<file path="src/rtl/display_pkg.sv">
`default_nettype none
//==============================================================================
// Module : display_pkg
// Brief  : Shared FSM states, digit codes, segment patterns and BCD helper.
// Rev    : 1.0 - initial release
//==============================================================================
package display_pkg;

    typedef enum logic [1:0] {
        ST_IDLE  = 2'd0,
        ST_SHIFT = 2'd1,
        ST_DONE  = 2'd2
    } state_t;

    // Internal digit codes: 0-9 are numerals, plus two symbols.
    localparam logic [3:0] c_DIG_DASH  = 4'hA;
    localparam logic [3:0] c_DIG_BLANK = 4'hF;

    // Active-low segment patterns, bit order {g,f,e,d,c,b,a}.
    localparam logic [6:0] c_SEG_0     = 7'h40;
    localparam logic [6:0] c_SEG_1     = 7'h79;
    localparam logic [6:0] c_SEG_2     = 7'h24;
    localparam logic [6:0] c_SEG_3     = 7'h30;
    localparam logic [6:0] c_SEG_4     = 7'h19;
    localparam logic [6:0] c_SEG_5     = 7'h12;
    localparam logic [6:0] c_SEG_6     = 7'h02;
    localparam logic [6:0] c_SEG_7     = 7'h78;
    localparam logic [6:0] c_SEG_8     = 7'h00;
    localparam logic [6:0] c_SEG_9     = 7'h10;
    localparam logic [6:0] c_SEG_DASH  = 7'h3F;
    localparam logic [6:0] c_SEG_BLANK = 7'h7F;

    // "0" on the rightmost digit, everything else dark.
    localparam logic [31:0] c_BUF_RESET = 32'hFFFF_FFF0;

    // A sign needs one of the eight positions, leaving seven for magnitude.
    localparam logic [24:0] c_NEG_MAX = 25'd9999999;

    // One double-dabble step: correct nibbles >= 5, then shift {bcd, bin} left.
    function automatic logic [56:0] dabble_step(input logic [31:0] bcd,
                                                input logic [24:0] bin);
        logic [31:0] adj;
        adj = bcd;
        for (int n = 0; n < 8; n++) begin
            if (bcd[n*4 +: 4] >= 4'd5) begin
                adj[n*4 +: 4] = bcd[n*4 +: 4] + 4'd3;
            end
        end
        return {adj[30:0], bin, 1'b0};
    endfunction

endpackage
`default_nettype wire

</file>
<file path="src/rtl/seg7_encode.sv">
`default_nettype none
//==============================================================================
// Module : seg7_encode
// Brief  : Digit code to active-low seven-segment pattern (combinational).
// Rev    : 1.0 - initial release
//==============================================================================
module seg7_encode
    import display_pkg::*;
(
    input  logic [3:0] i_digit,
    output logic [6:0] o_seg
);

    always_comb begin
        o_seg = c_SEG_BLANK;
        case (i_digit)
            4'd0:       o_seg = c_SEG_0;
            4'd1:       o_seg = c_SEG_1;
            4'd2:       o_seg = c_SEG_2;
            4'd3:       o_seg = c_SEG_3;
            4'd4:       o_seg = c_SEG_4;
            4'd5:       o_seg = c_SEG_5;
            4'd6:       o_seg = c_SEG_6;
            4'd7:       o_seg = c_SEG_7;
            4'd8:       o_seg = c_SEG_8;
            4'd9:       o_seg = c_SEG_9;
            c_DIG_DASH: o_seg = c_SEG_DASH;
            default:    o_seg = c_SEG_BLANK;
        endcase
    end

endmodule
`default_nettype wire

</file>
<file path="src/rtl/seg7_scan_driver.sv">
`default_nettype none
//==============================================================================
// Module : seg7_scan_driver
// Brief  : Signed-magnitude to BCD converter driving a multiplexed 8-digit
//          seven-segment display.
// Rev    : 1.0 - initial release
//==============================================================================
module seg7_scan_driver
    import display_pkg::*;
#(
    parameter int SCAN_DIV = 50000
) (
    input  logic        clk,
    input  logic        rst_n,
    input  logic [24:0] abs_num,
    input  logic        neg,
    output logic [7:0]  an,
    output logic [6:0]  seg,
    output logic [31:0] bcd,
    output logic        bcd_valid,
    output logic        busy,
    output logic        ovf
);

    localparam int              c_CNT_W     = (SCAN_DIV > 2) ? $clog2(SCAN_DIV) : 1;
    localparam logic [c_CNT_W-1:0] c_SCAN_LAST = c_CNT_W'(SCAN_DIV - 1);
    localparam logic [4:0]      c_LAST_STEP = 5'd24;

    state_t              r_state;
    logic                r_load;
    logic [4:0]          r_step;
    logic                r_snap_neg;
    logic [24:0]         r_snap_num;
    logic [24:0]         r_bin_work;
    logic [31:0]         r_bcd_work;
    logic [31:0]         r_bcd;
    logic                r_bcd_valid;
    logic                r_busy;
    logic                r_ovf;
    logic [7:0][3:0]     r_buf;

    logic [56:0]         w_step;
    logic [31:0]         w_bcd_final;
    logic                w_ovf;
    logic [7:0][3:0]     w_buf;
    int                  w_msd;

    logic [c_CNT_W-1:0]  r_scan_cnt;
    logic [2:0]          r_idx;
    logic [7:0]          r_an;
    logic [6:0]          r_seg;
    logic [3:0]          w_cur_code;
    logic [6:0]          w_cur_seg;

    assign w_step      = dabble_step(r_bcd_work, r_bin_work);
    assign w_bcd_final = w_step[56:25];
    assign w_ovf       = r_snap_neg && (r_snap_num > c_NEG_MAX);

    // Display image of the value finishing conversion this cycle.
    always_comb begin
        w_msd = 0;
        w_buf = {8{c_DIG_BLANK}};
        for (int i = 1; i < 8; i++) begin
            if (w_bcd_final[i*4 +: 4] != 4'd0) begin
                w_msd = i;
            end
        end
        for (int i = 0; i < 8; i++) begin
            if (w_ovf) begin
                w_buf[i] = c_DIG_DASH;
            end else if (i <= w_msd) begin
                w_buf[i] = w_bcd_final[i*4 +: 4];
            end else if (r_snap_neg && (i == w_msd + 1)) begin
                w_buf[i] = c_DIG_DASH;
            end else begin
                w_buf[i] = c_DIG_BLANK;
            end
        end
    end

    // Conversion FSM. Capture happens in IDLE; work registers load from the
    // snapshot on the following edge, so a stable snapshot feeds every step.
    always_ff @(posedge clk or negedge rst_n) begin
        if (!rst_n) begin
            r_state     <= ST_IDLE;
            r_load      <= 1'b0;
            r_step      <= 5'd0;
            r_snap_neg  <= 1'b0;
            r_snap_num  <= 25'd0;
            r_bin_work  <= 25'd0;
            r_bcd_work  <= 32'd0;
            r_bcd       <= 32'd0;
            r_bcd_valid <= 1'b0;
            r_busy      <= 1'b0;
            r_ovf       <= 1'b0;
            r_buf       <= c_BUF_RESET;
        end else begin
            r_bcd_valid <= 1'b0;
            case (r_state)
                ST_IDLE: begin
                    if (r_load) begin
                        r_load     <= 1'b0;
                        r_bin_work <= r_snap_num;
                        r_bcd_work <= 32'd0;
                        r_step     <= 5'd0;
                        r_busy     <= 1'b1;
                        r_state    <= ST_SHIFT;
                    end else if ({neg, abs_num} != {r_snap_neg, r_snap_num}) begin
                        r_snap_neg <= neg;
                        r_snap_num <= abs_num;
                        r_load     <= 1'b1;
                    end
                end
                ST_SHIFT: begin
                    r_bcd_work <= w_step[56:25];
                    r_bin_work <= w_step[24:0];
                    if (r_step == c_LAST_STEP) begin
                        // Results become visible for the single DONE cycle.
                        r_bcd       <= w_bcd_final;
                        r_bcd_valid <= 1'b1;
                        r_ovf       <= w_ovf;
                        r_buf       <= w_buf;
                        r_state     <= ST_DONE;
                    end else begin
                        r_step <= r_step + 5'd1;
                    end
                end
                ST_DONE: begin
                    r_busy  <= 1'b0;
                    r_state <= ST_IDLE;
                end
                default: begin
                    r_busy  <= 1'b0;
                    r_state <= ST_IDLE;
                end
            endcase
        end
    end

    assign w_cur_code = r_buf[r_idx];

    seg7_encode u_seg7_encode (
        .i_digit (w_cur_code),
        .o_seg   (w_cur_seg)
    );

    // Scan timing runs free of the converter; a digit's pattern is latched
    // once at the start of its slot so buffer updates land on the next digit.
    always_ff @(posedge clk or negedge rst_n) begin
        if (!rst_n) begin
            r_scan_cnt <= '0;
            r_idx      <= 3'd0;
            r_an       <= 8'hFF;
            r_seg      <= c_SEG_BLANK;
        end else begin
            if (r_scan_cnt == c_SCAN_LAST) begin
                r_scan_cnt <= '0;
                r_idx      <= r_idx + 3'd1;
            end else begin
                r_scan_cnt <= r_scan_cnt + 1'b1;
            end
            if (r_scan_cnt == '0) begin
                r_an  <= ~(8'd1 << r_idx);
                r_seg <= w_cur_seg;
            end
        end
    end

    assign an        = r_an;
    assign seg       = r_seg;
    assign bcd       = r_bcd;
    assign bcd_valid = r_bcd_valid;
    assign busy      = r_busy;
    assign ovf       = r_ovf;

endmodule
`default_nettype wire

</file>
<file path="config.mk">
export PLATFORM = ihp-sg13g2
export DESIGN_NAME = seg7_scan_driver
export DESIGN_NICKNAME = d
export VERILOG_FILES = /design/src/rtl/display_pkg.sv /design/src/rtl/seg7_encode.sv /design/src/rtl/seg7_scan_driver.sv
export SDC_FILE = /design/constraint.sdc
export NUM_CORES = 1
export LEC_CHECK = 0
export BUFFER_PORTS_ARGS = -buffer_cell sg13g2_buf_2
export CORE_MARGIN = 20
export CORE_UTILIZATION = 45
export DETAILED_ROUTE_END_ITERATION = 6
export PLACE_DENSITY = 0.62
export SLEW_MARGIN = 20
export SYNTH_ARGS = -nofsm -noshare
export SYNTH_HDL_FRONTEND = slang
export SYNTH_SLANG_ARGS = --single-unit
</file>
<file path="constraint.sdc">
create_clock -name clk -period 2.25 [get_ports clk]
set_input_delay 0.5625 -clock clk [delete_from_list [all_inputs] [get_ports clk]]
set_output_delay 0.5625 -clock clk [all_outputs]
set_load 0.02 [all_outputs]
</file>
**Word-level counts from Yosys, hierarchy flattened**

Memories as Yosys holds them, arrays and structs flattened. A register that Yosys moved wholly into a read port is not among the register bits.
Cells that the tools add are included.
W data, S select, Z words.

- Register bits after elaboration: 185
- ROM bits: 112
- Bits of input ports: 28
- Output and inout port bits: 50
- Word-level logic and storage cells: 156
- Memories: 1

Memories:

| memory | depth | width | rd ports | clocked after Yosys merged registers in | wr ports | line | RTL |
|---|---|---|---|---|---|---|---|
| (no name shown) | 16 | 7 | 1 | 1 | 0 | seg7_encode.sv:16 | `case (i_digit)` |

- $add $sub $neg: 12
- Magnitude comparators: 18
- Eq/ne operators: 14
- Shift operators: 1
- Mux-type cells: 58
- Bitwise operators: 3
- Reduce and logical (&&, ||, !) cells: 27

Operators with widths:

| cell | number |
|---|---|
| $mux W32 | 7 |
| $eq A4 B32 Y1 const A | 4 |
| $le A4 B32 Y1 const A | 4 |
| $mux W4 | 24 |
| $eq A3 B32 Y1 const A | 2 |
| $le A3 B32 Y1 const A | 2 |
| $pmux W32 S2 | 1 |
| $pmux W25 S2 | 1 |
| $add A32 B2 Y32 const B | 1 |
| $eq A2 B32 Y1 const A | 1 |
| $ge A4 B3 Y1 const B | 8 |
| $le A1 B32 Y1 const A | 1 |
| $le A2 B32 Y1 const A | 1 |
| $logic_not A32 Y1 | 1 |
| $add A4 B2 Y4 const B | 7 |
| $reduce_bool A4 Y1 | 7 |
| $mux W3 | 9 |
| $ne A26 B26 Y1 | 1 |
| $gt A25 B24 Y1 const B | 1 |
| $mux W25 | 1 |
| $add A16 B1 Y16 const B | 1 |
| $eq A16 B16 Y1 const B | 1 |
| $logic_not A16 Y1 | 1 |
| $mux W16 | 1 |
| 23 further kinds | 45 |

**Logic depth before layout (Yosys ltp)**

- Depth after elaboration: 16
- Depth in mapped cells: 10
- Gate-level depth less buffers: 7

**Modules after synthesis**

Synthesis repeated with hierarchy kept, for this count alone.

- Cells, all modules: 1,017
- Area, all modules: 17,297.8 µm²

Modules (own cells, without submodules):

| module | times used | cells each | area each (µm²) | sequential area each (µm²) |
|---|---|---|---|---|
| seg7_scan_driver | 1 | 991 | 17,056.6 | 9,405.8 |
| seg7_encode | 1 | 26 | 241.3 | 0.0 |

**Least setup slack after synthesis**

No wires, ideal clock.

- Path type: input -> register
- Start: input port abs_num[9]
- End: register r_snap_num[16]
- Library setup time: 0.122 ns
- Arrival time: 1.654 ns
- Required time: 2.128 ns
- Slack: 0.474 ns
- Stages: 8
- Path buffers: 2
- Cells stage by stage: xnor2_1 nand4_1 nor3_1 nand4_1 nand3_1 buf_1 buf_1 mux2_1

- Word-level cells in the longest chain between the ends: 2

Ends and longest elaborated chain:

| what | line | RTL |
|---|---|---|
| start, declared | seg7_scan_driver.sv:15 | `input logic [24:0] abs_num,` |
| $ne A26 B26 Y1 | seg7_scan_driver.sv:108 | `end else if ({neg, abs_num} != {r_snap_neg, r_snap_num}) begin` |
| $reduce_and A3 Y1 (no source line) | -- |  |
| end signal, assigned | seg7_scan_driver.sv:110 | `r_snap_num <= abs_num;` |
| end, declared | seg7_scan_driver.sv:33 | `logic [24:0] r_snap_num;` |

No other way between the ends.
A chain may end at the register's enable or synchronous reset.

**Worst setup path after layout**

- Start: register r_state[1]
- End: register r_buf[16] (netlist name)

- Word-level cells in the longest chain between the ends: 2

Ends and longest elaborated chain:

| what | line | RTL |
|---|---|---|
| start, declared | seg7_scan_driver.sv:29 | `state_t r_state;` |
| start signal, assigned | seg7_scan_driver.sv:85 | `r_state <= ST_IDLE;` |
| start signal, assigned | seg7_scan_driver.sv:107 | `r_state <= ST_SHIFT;` |
| start signal, assigned | seg7_scan_driver.sv:123 | `r_state <= ST_DONE;` |
| $eq A2 B1 Y1 | seg7_scan_driver.sv:99 | `case (r_state)` |
| $reduce_and A2 Y1 (no source line) | -- |  |
| end signal, assigned | seg7_scan_driver.sv:96 | `r_buf <= c_BUF_RESET;` |
| end signal, assigned | seg7_scan_driver.sv:122 | `r_buf <= w_buf;` |
| end, declared | seg7_scan_driver.sv:40 | `logic [7:0][3:0] r_buf;` |

No other way between the ends.

==> impl_metrics.env <==
export IMPL_antenna_cells=0
export IMPL_grt_overflow=0
export IMPL_drcViolationCount=0
export IMPL_nWellTaps=0
export IMPL_rows=51
export IMPL_power_density_mw_per_mm2=472
export IMPL_ctsResizeCount=0
export IMPL_netlist_instances=1014
export IMPL_report_final_slew_viol_count=0
export IMPL_num_vias=7238
export IMPL_antenna_left=0
export IMPL_synth_simple_area_share_pct=16.1
export IMPL_gp_congestion=0.518
export IMPL_fin_crit_ns=1.74
export IMPL_total_power_mw=9.27
export IMPL_startpoint_type="flip-flop"
export IMPL_viasPerCell=6.32
export IMPL_synth_distinct_cells=31
export IMPL_die_h_um=237
export IMPL_wl_metal2_um=16100
export IMPL_io_pins=78
export IMPL_first_pass_iters=4
export IMPL_wl_metal4_um=412
export IMPL_yosys_warnings=1
export IMPL_cts_max_level=5
export IMPL_cts_buffers=49
export IMPL_tns_ns=0
export IMPL_crit_chain="inv_1, nand2_1, or2_1, inv_1, nand3_1, nor3_1, a221oi_1"
export IMPL_critical_path_top_delay_family="simple AND/OR/NAND/NOR gates"
export IMPL_cpMaxStageDelayCell="nand3_1"
export IMPL_yosysSeqAreaShare_pct=53.7
export IMPL_antenna_found_initial=0
export IMPL_cts_tree="built"
export IMPL_cp_num_buf_inv=2
export IMPL_rsz0062_at_grt="false"
export IMPL_clockBufferDepth=3
export IMPL_status="finished with violations"
export IMPL_cap_violations=0
export IMPL_syn_area_per_cell_um2=17.3
export IMPL_crit_path_max_incr_delay_ns=0.33
export IMPL_drive_above_1_share_pct=11.4
export IMPL_hold_class="reg2reg"
export IMPL_drt_iter0_markers=295
export IMPL_routedWlPerCell_um=26.6
export IMPL_mostFrequentLayoutCells="dfrbpq_1, o21ai_1, nand2_1"
export IMPL_critPathMostFrequentCell="inv_1"
export IMPL_hold_buffers=0
export IMPL_die_area_mm2=0.0563
export IMPL_finalCritPeriodShare_pct=77.5
export IMPL_grt_max_degree=17
export IMPL_totalWireLength_um=30500
export IMPL_netlist_area_mm2=0.0175
export IMPL_critPathMaxFanout=8
export IMPL_track_usage_pct=7.24
export IMPL_drv_fanout=1
export IMPL_setup_viol=0
export IMPL_io_buffers=77
export IMPL_layout_commonest_cell="dfrbpq_1"
export IMPL_placed_area_mm2=0.0181
export IMPL_synthesis_nets=1042
export IMPL_clock_skew_ns=0.00705
export IMPL_clockRootBuffer="buf_8"
export IMPL_synth_comb_area_leader="simple AND/OR/NAND/NOR gates"
export IMPL_crit_arrival_ns=1.98
export IMPL_core_area_mm2=0.0379
export IMPL_cts_sinks=192
export IMPL_route_metal3_wl_um=14000
export IMPL_ys_seq_elements=192
export IMPL_vdd_drop_max_uv=18100
export IMPL_grt_pass1_wl_um=48100
export IMPL_synth_compound_area_share_pct=12.6
export IMPL_initial_core_util_pct=46.1
export IMPL_clk_pin_slew_worst_paths_ns=0.03
export IMPL_grt_pass1_vias=7511
export IMPL_fin_nets=1175
export IMPL_required_ns=2.49
export IMPL_final_area_mm2=0.0196
export IMPL_cp_end_kind="flip-flop"
export IMPL_dp_hpwl_um=23300
export IMPL_place_ws_ns=0.345
export IMPL_dieWidth_um=237
export IMPL_tightest_slew_ns=0.425
export IMPL_leakage_nw=1250
export IMPL_hold_violations=0
export IMPL_clock_fmax_mhz=574
export IMPL_worstSetupPathType="reg2reg"
export IMPL_hold_ws_ns=0.281
export IMPL_muxShareOfSynthArea_pct=6.61
export IMPL_final_fill_count=2146
export IMPL_slew_headroom_pct=83.1
export IMPL_clk_latency_ns=0.37
export IMPL_synth_xor_area_share_pct=4.64
export IMPL_cts_setup_buffers=0
export IMPL_violations="max-fanout violations"
export IMPL_setup_slack_ns=0.507
export IMPL_synthToLayoutAreaGrowth_pct=12.2
-- report_power, final --
group          switching (mW)  internal, mW
combinational           0.665         0.410
sequential              0.211          4.86
clock                    1.01          2.11
-- final timing paths --
path / to / cells past startpoint / startpoint / slack, ns
worst min register to register: bcd[11] / 2 / bcd[11] / 0.28
worst max register to register: r_buf[16] / 7 / r_state[1] / 0.51
worst min-delay path: bcd[11] / 2 / bcd[11] / 0.28
min in group asynchronous: r_bcd_work[4] / 2 / rst_n / 0.62
max in group asynchronous: r_bcd_work[20] / 4 / rst_n / 1.14
worst max-delay path: r_buf[16] / 7 / r_state[1] / 0.51
-- worst reg2reg max path: stages (launching register included) --
cell      delay [ns]
dfrbpq_1        0.26
inv_1           0.11
nand2_1         0.20
or2_1           0.21
inv_1           0.18
nand3_1         0.33
nor3_1          0.20
a221oi_1        0.12
-- per-layer routing --
layer   track usage [%]  part of all wire (%)  up-vias
Metal5                0                 0.062        -
Metal1                -                     -     3859
Metal3             12.0                    46       76
Metal4          0.00779                   1.4        2
Metal2             17.4                    53     3301
-- logic make-up after synthesis --
family | count (synthesis)
flops | 192
buf+inv | 150
xor+xnor | 56
simple gates | 331
compound gates | 230
mux | 55
-- per-stage QoR --
step | std cells | utilization (%)
2_1_floorplan | 1014 | -
3_5_place_dp | 1096 | 47.8
5_1_grt | 1145 | 51.8
4_1_cts | 1145 | 51.8
3_3_place_gp | 1096 | 47.8
6_report | 1145 | 51.8
-- final cells by class --
| type | count | area (µm²) | share of cell area [%] |
|---|---|---|---|
| timing repair buffer | 173 | 1410 | 7.16 |
| clock buffer | 49 | 1500 | 7.66 |
| multi-input combinational | 672 | 7010 | 35.7 |
| sequential | 192 | 9410 | 47.9 |
| inverter | 59 | 321 | 1.63 |
-- flip-flops by register name (all words and copies together) (netlist names) --
signal	flops
busy	1
r_state	2
r_step	5
r_bin_work	25
r_snap_num	25
seg	7
bcd	32
an	8
bcd_valid	1
r_idx	3
r_bcd_work	32
r_buf	32
r_scan_cnt	16
r_load	1
r_snap_neg	1
ovf	1
-- synthesized netlist by cell type (all sizes together) --
library cell  count  area, µm²
a21o              8        102
a21oi            28        254
a221oi            4       58.1
a22oi            42        456
and2             10       90.7
and3              2       25.4
and4              5       72.6
buf              91        769
dfrbpq          192       9410
inv              59        321
mux2             47        853
mux4              8        305
nand2           132        958
nand2b           18        163
nand3            17        154
nand3b            5       63.5
nand4            16        174
nor2             45        327
nor2b            30        272
nor3             28        261
nor4              6       65.3
o21ai           148       1340
or2               8       72.6
or3               4       50.8
or4               5       72.6
xnor2            34        494
xor2             22        319
Power figures use the tool's default switching activity.
